===== src/rtl/lane_demand_sensor_pkg.sv =====
// Shared definitions for the traffic-light slice: controller state codes, lamp patterns and
// default sizing of the lane demand sensor.
package lane_demand_sensor_pkg;

  // Controller state codes (A green, A yellow, B green, B yellow).
  typedef enum logic [1:0] {
    S0 = 2'd0,
    S1 = 2'd1,
    S2 = 2'd2,
    S3 = 2'd3
  } tlc_state_e;

  typedef struct packed {
    logic red;
    logic yellow;
    logic green;
  } lamp_t;

  localparam lamp_t LampRed    = '{red: 1'b1, yellow: 1'b0, green: 1'b0};
  localparam lamp_t LampYellow = '{red: 1'b0, yellow: 1'b1, green: 1'b0};
  localparam lamp_t LampGreen  = '{red: 1'b0, yellow: 1'b0, green: 1'b1};

  localparam int unsigned DefaultQw          = 4;
  localparam int unsigned DefaultDebCycles   = 4;
  localparam int unsigned DefaultDepartTicks = 8;

  function automatic lamp_t lamp_a(tlc_state_e st);
    lamp_t l;
    unique case (st)
      S0:      l = LampGreen;
      S1:      l = LampYellow;
      default: l = LampRed;
    endcase
    return l;
  endfunction

  function automatic lamp_t lamp_b(tlc_state_e st);
    lamp_t l;
    unique case (st)
      S2:      l = LampGreen;
      S3:      l = LampYellow;
      default: l = LampRed;
    endcase
    return l;
  endfunction

endpackage


===== src/rtl/lane_demand_sensor_lane_queue.sv =====
// One lane of the demand sensor: synchronise and debounce the detector, count queued vehicles
// and drain the count one vehicle per DEPART_TICKS green cycles.
module lane_queue
  import lane_demand_sensor_pkg::*;
#(
  parameter int unsigned DEB_CYCLES   = DefaultDebCycles,
  parameter int unsigned DEPART_TICKS = DefaultDepartTicks,
  parameter int unsigned QW           = DefaultQw
) (
  input  logic          clk,
  input  logic          rst,
  input  logic          det,
  input  logic          green,
  output logic          t,
  output logic [QW-1:0] q,
  output logic          ovf
);

  localparam int unsigned CntW  = $clog2(DEB_CYCLES + 1);
  localparam int unsigned TickW = (DEPART_TICKS > 1) ? $clog2(DEPART_TICKS) : 1;

  localparam logic [CntW-1:0]  CntMax   = CntW'(DEB_CYCLES);
  localparam logic [TickW-1:0] TickLast = TickW'(DEPART_TICKS - 1);
  localparam logic [QW-1:0]    QMax     = {QW{1'b1}};

  logic             s1_q, s2_q;
  logic [CntW-1:0]  cnt_q, cnt_d;
  logic             deb, deb_q, arr;
  logic [TickW-1:0] tick_q, tick_d;
  logic             dep, dep_eff;
  logic [QW-1:0]    q_q, q_d;
  logic             ovf_q, ovf_d;
  logic             t_q, t_d;

  // Debounce: run length of synchronised-high cycles, saturating at DEB_CYCLES.
  always_comb begin
    cnt_d = '0;
    if (s2_q) begin
      cnt_d = (cnt_q == CntMax) ? cnt_q : cnt_q + CntW'(1);
    end
  end

  assign deb = (cnt_q == CntMax);
  assign arr = deb & ~deb_q;

  // Departure timer: a partial green interval is thrown away when green drops.
  always_comb begin
    tick_d = '0;
    dep    = 1'b0;
    if (green) begin
      if (tick_q == TickLast) begin
        dep = 1'b1;
      end else begin
        tick_d = tick_q + TickW'(1);
      end
    end
  end

  assign dep_eff = dep & (q_q != '0);

  always_comb begin
    q_d   = q_q;
    ovf_d = ovf_q;
    if (arr && !dep_eff) begin
      if (q_q == QMax) begin
        ovf_d = 1'b1;
      end else begin
        q_d = q_q + QW'(1);
      end
    end else if (dep_eff && !arr) begin
      q_d = q_q - QW'(1);
    end
    t_d = (q_d != '0);
  end

  always_ff @(posedge clk) begin
    if (rst) begin
      s1_q   <= 1'b0;
      s2_q   <= 1'b0;
      cnt_q  <= '0;
      deb_q  <= 1'b0;
      tick_q <= '0;
      q_q    <= '0;
      ovf_q  <= 1'b0;
      t_q    <= 1'b0;
    end else begin
      s1_q   <= det;
      s2_q   <= s1_q;
      cnt_q  <= cnt_d;
      deb_q  <= deb;
      tick_q <= tick_d;
      q_q    <= q_d;
      ovf_q  <= ovf_d;
      t_q    <= t_d;
    end
  end

  assign t   = t_q;
  assign q   = q_q;
  assign ovf = ovf_q;

endmodule


===== src/rtl/lane_demand_sensor.sv =====
// Two-lane vehicle demand sensor feeding TA/TB to the traffic-light controller.
module lane_demand_sensor
  import lane_demand_sensor_pkg::*;
#(
  parameter int unsigned DEB_CYCLES   = DefaultDebCycles,
  parameter int unsigned DEPART_TICKS = DefaultDepartTicks,
  parameter int unsigned QW           = DefaultQw
) (
  input  logic          clk,
  input  logic          rst,
  input  logic          det_a,
  input  logic          det_b,
  input  logic          GA,
  input  logic          GB,
  output logic          TA,
  output logic          TB,
  output logic [QW-1:0] qa,
  output logic [QW-1:0] qb,
  output logic          ovf_a,
  output logic          ovf_b
);

  lane_queue #(
    .DEB_CYCLES  (DEB_CYCLES),
    .DEPART_TICKS(DEPART_TICKS),
    .QW          (QW)
  ) u_lane_a (
    .clk  (clk),
    .rst  (rst),
    .det  (det_a),
    .green(GA),
    .t    (TA),
    .q    (qa),
    .ovf  (ovf_a)
  );

  lane_queue #(
    .DEB_CYCLES  (DEB_CYCLES),
    .DEPART_TICKS(DEPART_TICKS),
    .QW          (QW)
  ) u_lane_b (
    .clk  (clk),
    .rst  (rst),
    .det  (det_b),
    .green(GB),
    .t    (TB),
    .q    (qb),
    .ovf  (ovf_b)
  );

endmodule


===== config.mk =====
export PLATFORM = asap7
export DESIGN_NAME = lane_demand_sensor
export DESIGN_NICKNAME = d
export VERILOG_FILES = /design/src/rtl/lane_demand_sensor_pkg.sv /design/src/rtl/lane_demand_sensor_lane_queue.sv /design/src/rtl/lane_demand_sensor.sv
export SDC_FILE = /design/constraint.sdc
export NUM_CORES = 1
export LEC_CHECK = 0
export CORE_ASPECT_RATIO = 0.8
export CORE_MARGIN = 0.75
export CORE_UTILIZATION = 62
export CORNER = WC
export DETAILED_ROUTE_END_ITERATION = 10
export DONT_BUFFER_PORTS = 1
export PLACE_DENSITY = 0.79
export SYNTH_ARGS = -nofsm -noshare
export SYNTH_HDL_FRONTEND = slang
export SYNTH_HIERARCHICAL = 1
export SYNTH_MINIMUM_KEEP_SIZE = 0
export SYNTH_SLANG_ARGS = --single-unit

===== constraint.sdc =====
# times in ps, capacitances in fF
create_clock -name clk -period 530 [get_ports clk]
set_input_delay 79.5 -clock clk [delete_from_list [all_inputs] [get_ports clk]]
set_output_delay 79.5 -clock clk [all_outputs]
set_load 1 [all_outputs]

==> results of run 1 <==
metal layers:
layer / track usage [%] / up-vias / wire, um
M1: - / 629 / -
M3: 15.70 / 88 / 173
M5: 1.965 / 0 / 11
M6: 0 / 0 / 0
M7: 0 / - / 0
M2: 19.24 / 818 / 143
M4: 3.860 / 17 / 34
kinds of logic after synthesis:
logic type	share of synthesized area (%)
AOI/OAI and AO/OA	21.52
xor gates and xnor gates	4.177
buffers and inverters	9.114
DFF	37.97
and+or+nand+nor	27.22
worst max-delay path by stage:
stage / from / endpoint / slack, ps / cells after the start
after floorplan: u_lane_a/cnt_q[2] / u_lane_a/t / 148 / 6
after global placement: u_lane_a/cnt_q[2] / u_lane_a/t / 125 / 6
after detailed placement: u_lane_a/cnt_q[2] / u_lane_a/t / 122 / 6
after CTS: u_lane_a/cnt_q[2] / u_lane_a/t / 119 / 6
after global routing: u_lane_a/cnt_q[2] / u_lane_a/t / 104 / 6
final: u_lane_a/cnt_q[2] / u_lane_a/t / 116 / 6
cell usage in the layout (no fill, tap or decap), drive strengths merged:
cell type,n
XNOR2,2
AOI22,2
OA211,4
AO211,2
AO32,4
AOI211,2
OA21,10
AO21,8
DFFHQN,30
INV,26
NOR2,8
OR4,8
AND2,18
OR3,8
AO221,2
OA31,2
XOR2,4
AOI21,2
OAI21,2
AND3,18
BUF,13
AND4,8
worst reg2reg max path: cells and delay by family (launching register included):
kind / cells / stage delay [ps]
compound gates: 3 / 133
buf+inv: 1 / 34
flops: 1 / 102
simple gates: 2 / 131
power by group through the flow:
stage                     clock network, uW  logic [uW]  registers, uW
after global routing                   52.1        3.44           53.9
after detailed placement                  0        2.60           56.1
final                                  49.7        3.27           53.9
after global placement                    0        2.53           56.1
after floorplan                           0        2.67           56.1
after CTS                              50.1        3.27           53.9
stage by stage:
stage / util [%] / std cells
after floorplan: - / 180
after global placement: 66.67 / 208
after detailed placement: 66.67 / 208
after CTS: 70.93 / 221
after global routing: 70.93 / 221
final: 70.93 / 221
cell type report:
| class | count | area [sq um] | area share (%) |
|---|---|---|---|
| clock buffer | 8 | 1.123 | 4.535 |
| inverter | 26 | 1.225 | 4.947 |
| tap | 38 | 1.108 | 4.476 |
| multi-input combinational | 114 | 12.19 | 49.23 |
| timing repair buffer | 5 | 0.3645 | 1.472 |
| sequential | 30 | 8.748 | 35.34 |
state kept, by name (all words and copies together) (netlist names):
name             flops
u_lane_b/s2_q        1
u_lane_b/t           1
u_lane_b/ovf         1
u_lane_b/cnt_q       3
u_lane_a/s1_q        1
u_lane_b/tick_q      3
u_lane_b/deb_q       1
u_lane_a/cnt_q       3
u_lane_a/ovf         1
u_lane_a/deb_q       1
u_lane_b/s1_q        1
u_lane_a/q           4
u_lane_a/s2_q        1
u_lane_b/q           4
u_lane_a/tick_q      3
u_lane_a/t           1
what timing repair did:
item / in CTS / in global routing
endpoints found under the hold margin: 10 / 0
setup buffers: 0 / 0
gates resized for setup: 0 / 0
hold buffers: 5 / 0
setup endpoints to repair: 0 / 0
==> impl_results.md, run 1 <==
* Tmin final at 414.2 ps
* R2r worst-path depth at 6
* CTS tree: built
* Cell taking the most area after synthesis: DFFHQNx1
* Number of H-tree branching levels at 2
* Hold Violations, Final at 0
* Synth async-reset ratio at 0%
* Nets@finish at 188
* Worst setup SP type: flop
* Post-route ant nets at 0
* First-pass GRT wire length at 607 um
* GP Congestion at 0.5437
* Die Height at 6.952 um
* Syn Area/Cell at 0.1280 sq um
* Synth warnings at 34
* Critical R2R Capture: u_lane_a/t
* Fin Setup TNS at 0 ps
* Post-synth top area share at 37.97%
* Remaining DRCs at 0
* Final Hold Slack at 12.51 ps
* Cell variety after synth at 25
* Clock power frac at 46.5%
* Top cells by count, synth: DFFHQNx1 (30), INVx1 (20), AND2x2 (18), AND3x1 (12), OA21x2 (10)
* R2R Path Start: u_lane_a/cnt_q[2]
* Power per Cell Area at 4317 mW/mm^2
* Initial Util at 66.00%
* Required time worst endpoint at 591 ps
* Number of global-route vias before repair at 1448
* Synth Flop Type: DFFHQNx1
* Ratio of cells with drive above 1 in the final layout at 36.61%
* Routed wire length at 363 um
* Die width at 8.315 um
* Hold EP: u_lane_a/cnt_q[2]
* Area post-placement at 23.27 sq um
* Post-DP HPWL at 265.3 um
* Period utilization at 78.15%
* Post-Synthesis Cells at 180
* Reg-to-reg slack, setup at 116 ps
* Hold Path Depth at 2
* Final setup fails at 0
* CP Class: reg2reg
* I/O Pins at 18
* Dpl ws at 122.2 ps
* Clock Skews at 7.943 ps
* Crit. End Element: flop
* Synth area leaders: DFFHQNx1 (38%), AND2x2 (6.8%), AND3x1 (4.6%)
* MaxCap Viol Count at 0
* Core Rows at 19
* CP max stage cell: DFFHQNx1
* DRT iter0 DRCs at 39
* Slew Viols, Final at 0
* CP cell instances: INVx1 -> AND4x1 -> AND2x2 -> AO221x1 -> AO211x2 -> OA31x2
* Max Fanout on Critical Path at 7
* Die area at 57.81 sq um
* Reg power frac at 50.4%
* Clk root buf: BUFx2
* Vias/cell at 7.023
* Status: completed
* Worst slew pin tran at 125.9 ps
* Longest Clk Path Bufs at 2
* Clock Latency Late Sink at 75 ps
* Mapped Nets at 186
* CP bufs+invs at 1
* Total grt overflow at 0
* Core Region at 34.90 sq um
* Num CTS Buffers at 5
* Max IR drop VDD at 0.001795 V
* Internal power at 85.90 uW
* Setup ws final at 115.8 ps
* Cell with the most instances after synthesis: DFFHQNx1
* Sw Share at 19.32%
* GR Util All Layers at 8.312%
* Worst-path clk slew at 47 ps
* Leak at 0.3378 uW
* ANT cells at 0
* WP data arrival at 475 ps
* Cell Area, Synth at 23.04 sq um
* Via count at 1552
* Crit path max-delay family: compound AO/OA/AOI/OAI gates
* Comb pwr share at 3.1%
* Power, Total at 106.9 uW
* Rel. slew slack at 60.65%
* # fillers at 190
* F_max at 2414 MHz
* Area grow syn2layout at 7.470%
* Fin area at 24.76 sq um
* Register area share after synthesis at 37.97%
* Synthesized flop and latch total at 30
* RSZ-0062 raised after global routing: no
* Drt wl/cell at 1.643 um
* Hold path start: rst
* Hold/Removal Path Class: in2reg
* PortBufs at 0
* NetSw at 20.65 uW
* Slowest cell delay on critical path at 102 ps
* Largest net degree at the start of global routing at 12
* Clk sinks at 30
* Router iterations before antenna repair at 3
Power figures use the tool's default switching activity.
==> run 2: changes to the inputs <==
- clock period: 530 -> 420 ps (I/O delays scaled with it)
==> impl_results.md, run 2 (synthesis gave the netlist of run 1 again) <==
* Leak at 0.3569 uW
* WP data arrival at 475 ps
* Most common cell on crit path: OR4x1
* Internal power at 108.5 uW
* PortBufs at 0
* Post-CTS setup buffer count at 0
* Ratio of cells with drive above 1 in the final layout at 40.51%
* Clk root buf: BUFx2
* Post-DP HPWL at 275.4 um
* Clock Latency Late Sink at 75 ps
* MaxCap Viol Count at 0
* Router iterations before antenna repair at 4
* Die width at 8.315 um
* NetSw at 25.86 uW
* Worst slew pin tran at 110.6 ps
* CP cell instances: OR4x1 -> OR4x1 -> AO32x1 -> AO21x1 -> OA31x2
* Routed wire length at 364 um
* Slew Viols, Final at 0
* Number of global-route vias before repair at 1472
* Comb pwr share at 3.2%
* Tmin final at 401.2 ps
* RSZ-0062 raised after global routing: no
* Period utilization at 95.52%
* CP Class: reg2reg
* Reg-to-reg slack, setup at 19 ps
* ANT cells at 0
* Post-cts resize count at 0
* Area post-placement at 24.07 sq um
* Largest net degree at the start of global routing at 12
* Area grow syn2layout at 11.27%
* GR Util All Layers at 8.385%
* Longest Clk Path Bufs at 2
* Commonest non-fill, non-tap cell in the layout: DFFHQNx1
* Cts hold-fix bufs at 5
* Fin Setup TNS at 0 ps
* Total grt overflow at 0
* Required time worst endpoint at 494 ps
* Hold/Removal Path Class: in2reg
* GP Congestion at 0.5379
* Drt wl/cell at 1.562 um
* Core Region at 34.90 sq um
* Worst-path clk slew at 47 ps
* Clock power frac at 46.3%
* CP max stage cell: DFFHQNx1
* Remaining DRCs at 0
* Post-route ant nets at 0
* I/O Pins at 18
* Max IR drop VDD at 0.001500 V
* # fillers at 171
* Rel. slew slack at 65.44%
* Clock Skews at 7.833 ps
* Slowest cell delay on critical path at 106 ps
* Reg power frac at 50.4%
* Num CTS Buffers at 5
* Vias/cell at 6.841
* Status: completed
* Final setup fails at 0
* Power per Cell Area at 5257 mW/mm^2
* Via count at 1594
* Sw Share at 19.19%
* Initial Util at 66.00%
* Most frequent cells in the layout: DFFHQNx1 (30), BUFx2 (22), INVx1 (20), AND2x2 (18), AND3x1 (12)
* Nets@finish at 200
* Max Fanout on Critical Path at 7
* Fin area at 25.63 sq um
* Die area at 57.81 sq um
* First-pass GRT wire length at 619 um
* Hold Violations, Final at 0
* DRT iter0 DRCs at 44
* Worst setup SP type: flop
* Clk sinks at 30
* Core Rows at 19
* Crit. End Element: flop
* F_max at 2493 MHz
* CTS tree: built
* Die Height at 6.952 um
* Number of H-tree branching levels at 2
[run 2: cell count changes in the layout (fill, tap and decap cells not counted)]
cell	previous run	this run
BUFx2	10	22
[run 2: per-layer routing]
metal  vias to the layer above  wire length [um]  GRT usage [%]  share of wire [%]
M5                           0                11          2.646                3.0
M7                           -                 0              0                  0
M1                         653                 -              -                  -
M2                         820               146          19.81                 40
M6                           0                 0              0                  0
M3                         105               166          15.48                 46
M4                          16                39          3.350                 11
[run 2: power by group through the flow]
| stage | Sequential (uW) | Clock, uW | Combinational [uW] |
|---|---|---|---|
| after floorplan | 70.7 | 0 | 3.30 |
| after global placement | 70.8 | 0 | 3.24 |
| after detailed placement | 70.8 | 0 | 3.32 |
| after CTS | 68.0 | 63.1 | 4.25 |
| after global routing | 68.0 | 66.2 | 4.58 |
| final | 68.0 | 62.4 | 4.36 |
[run 2: critical path, delay by kind of cell, from the launching register on]
family	cells	cell delay, ps
compound gates	3	131
simple gates	2	164
flops	1	106
[run 2: cell type report]
cell class / count / area, sq um / area share (%)
tap: 38 / 1.108 / 4.323
clock buffer: 8 / 1.123 / 4.380
inverter: 26 / 1.225 / 4.778
multi-input combinational: 114 / 12.19 / 47.55
timing repair buffer: 17 / 1.239 / 4.835
sequential: 30 / 8.748 / 34.13
[run 2: worst paths after layout]
check,cells past startpoint,startpoint,endpoint
worst min register to register,1,u_lane_b/s1_q,u_lane_b/s2_q
worst max-delay path,5,u_lane_a/tick_q[0],u_lane_a/t
worst max register to register,5,u_lane_a/tick_q[0],u_lane_a/t
worst min-delay path,2,det_b,u_lane_b/s1_q
[run 2: per-stage QoR]
stage | util, % | hold WS [ps] | total power (uW) | setup WS [ps] | cells
finish | 73.43 | 10.27 | 134.7 | 18.82 | 233
global route | 73.43 | 1.001 | 138.8 | 6.976 | 233
CTS | 73.22 | 1.499 | 135.4 | 20.21 | 232
detailed placement | 68.96 | 56.77 | 74.14 | 25.09 | 219
global placement | 68.96 | 56.27 | 74.01 | 30.60 | 219
floorplan | - | 55.76 | 74.02 | 37.59 | 180
==> run 3: changes to the inputs <==
- RECOVER_POWER: default -> 100
- clock period: 420 -> 370 ps (I/O delays scaled with it)
==> impl_results.md, run 3 (synthesis gave the netlist of run 1 again) <==
* PortBufs at 0
* F_max at 2626 MHz
* Clock Skews at 7.218 ps
* CP cell instances: INVx1 -> OA211x2 -> AO21x1 -> AO32x1 -> AO21x1 -> OA31x2
* Internal power at 109.2 uW
* WP data arrival at 460 ps
* Post-DP HPWL at 307.5 um
* Comb pwr share at 4.9%
* Hold Violations, Final at 0
* Leak at 0.4230 uW
* Remaining DRCs at 0
* CTS tree: built
* Largest net degree at the start of global routing at 12
* GR Util All Layers at 10.48%
* Vias/cell at 6.576
* Post-layout util at 80.83%
* Max Fanout on Critical Path at 5
* Power per Cell Area at 4960 mW/mm^2
* Slowest cell delay on critical path at 107 ps
* Clk root buf: BUFx2
* Period utilization at 102.9%
* Crit path max-delay family: compound AO/OA/AOI/OAI gates
* Number of global-route vias before repair at 1757
* Total grt overflow at 0
* Rel. slew slack at 61.98%
* Tmin final at 380.8 ps
* Drt wl/cell at 1.651 um
* Number of H-tree branching levels at 2
* Initial Util at 66.00%
* Most frequent cells in the layout: BUFx2 (52), DFFHQNx1 (30), INVx1 (23), AND2x2 (18), AND3x1 (12)
* Die Height at 6.952 um
* Die area at 57.81 sq um
* Num CTS Buffers at 5
* Hold/Removal Path Class: in2reg
* ANT cells at 0
* CP Class: reg2reg
* Worst setup SP type: flop
* Required time worst endpoint at 449 ps
* Worst slew pin tran at 121.7 ps
* Reg power frac at 55.0%
* Fin cells at 269
* Sw Share at 21.66%
* Most common cell on crit path: AO21x1
* Slew Viols, Final at 0
* Area grow syn2layout at 22.47%
* Post-route ant nets at 0
* Via count at 1769
* Final setup fails at 6
* Crit. End Element: flop
* Failing checks: setup timing
* Dpl ws at -13.74 ps
* Ratio of cells with drive above 1 in the final layout at 49.35%
* DRT iter0 DRCs at 79
* Fin Setup TNS at -34.24 ps
* Core Rows at 19
* Max IR drop VDD at 0.001707 V
* MaxCap Viol Count at 0
* Status: finished with violations
* Routed wire length at 444 um
* GP Congestion at 0.5345
* Die width at 8.315 um
* Setup ws final at -10.84 ps
* Final Hold Slack at 10.49 ps
* Commonest non-fill, non-tap cell in the layout: BUFx2
* CP max stage cell: DFFHQNx1
* RSZ-0062 raised after global routing: yes
* Longest Clk Path Bufs at 2
* # fillers at 156
* Clock Latency Late Sink at 77 ps
* Placed cells at 239
* Worst-path clk slew at 48 ps
* Core Region at 34.90 sq um
* I/O Pins at 18
* NetSw at 30.31 uW
* First-pass GRT wire length at 769 um
* CP bufs+invs at 1
* Nets@finish at 236
* Router iterations before antenna repair at 3
* Clk sinks at 30
* Clock power frac at 40.1%
run 3: metrics by stage:
stage	instance area, sq um	power, uW
2_1_floorplan	23.07	83.98
3_3_place_gp	25.69	84.52
3_5_place_dp	25.69	84.64
4_1_cts	28.12	139.7
5_1_grt	28.21	143.5
6_report	28.21	139.9
run 3: worst paths after layout:
| path | from | endpoint | slack [ps] | cells after the start |
|---|---|---|---|---|
| setup reg to reg | u_lane_a/q[1] | u_lane_a/t | -11 | 6 |
| setup / recovery | u_lane_a/q[1] | u_lane_a/t | -11 | 6 |
| hold / removal | rst | u_lane_b/s2_q | 10 | 3 |
| hold reg to reg | u_lane_a/cnt_q[1] | u_lane_a/deb_q | 98 | 1 |
run 3: cell type report:
class	instances	area (sq um)	share of cell area [%]
multi-input combinational	114	12.32	43.67
sequential	30	8.748	31.01
timing repair buffer	53	4.010	14.21
inverter	26	1.181	4.186
tap	38	1.108	3.928
clock buffer	7	0.7727	2.739
clock inverter	1	0.07290	0.2584
run 3: power groups by stage:
stage / Sequential (uW) / Clock [uW] / Combinational [uW]
6_report: 77.0 / 56.1 / 6.83
5_1_grt: 77.0 / 59.3 / 7.21
4_1_cts: 76.9 / 56.2 / 6.60
3_5_place_dp: 80.2 / 0 / 4.46
3_3_place_gp: 80.1 / 0 / 4.38
2_1_floorplan: 80.3 / 0 / 3.71
run 3: timing repair:
action | CTS | global route
pin swaps | 2 | 10
endpoints found under the setup margin | 7 | 8
endpoints found under the hold margin | 14 | 0
hold buffers | 16 | 0
gates resized for setup | 1 | 0
setup buffers | 4 | 2
run 3: worst register-to-register path, stage delays in order, from the launching register on:
cell	delay (ps)
DFFHQNx1	107
INVx1	44
OA211x2	69
AO21x1	36
AO32x1	46
AO21x1	42
OA31x2	39
run 3: routing by layer:
metal	global-route usage, %	wire length (um)	up-vias	part of all wire, %
M2	24.54	176	920	40
M3	20.27	215	107	48
M4	2.913	38	17	8.6
M5	3.628	13	0	2.9
M7	0	0	-	0
M1	-	-	725	-
M6	0	0	0	0
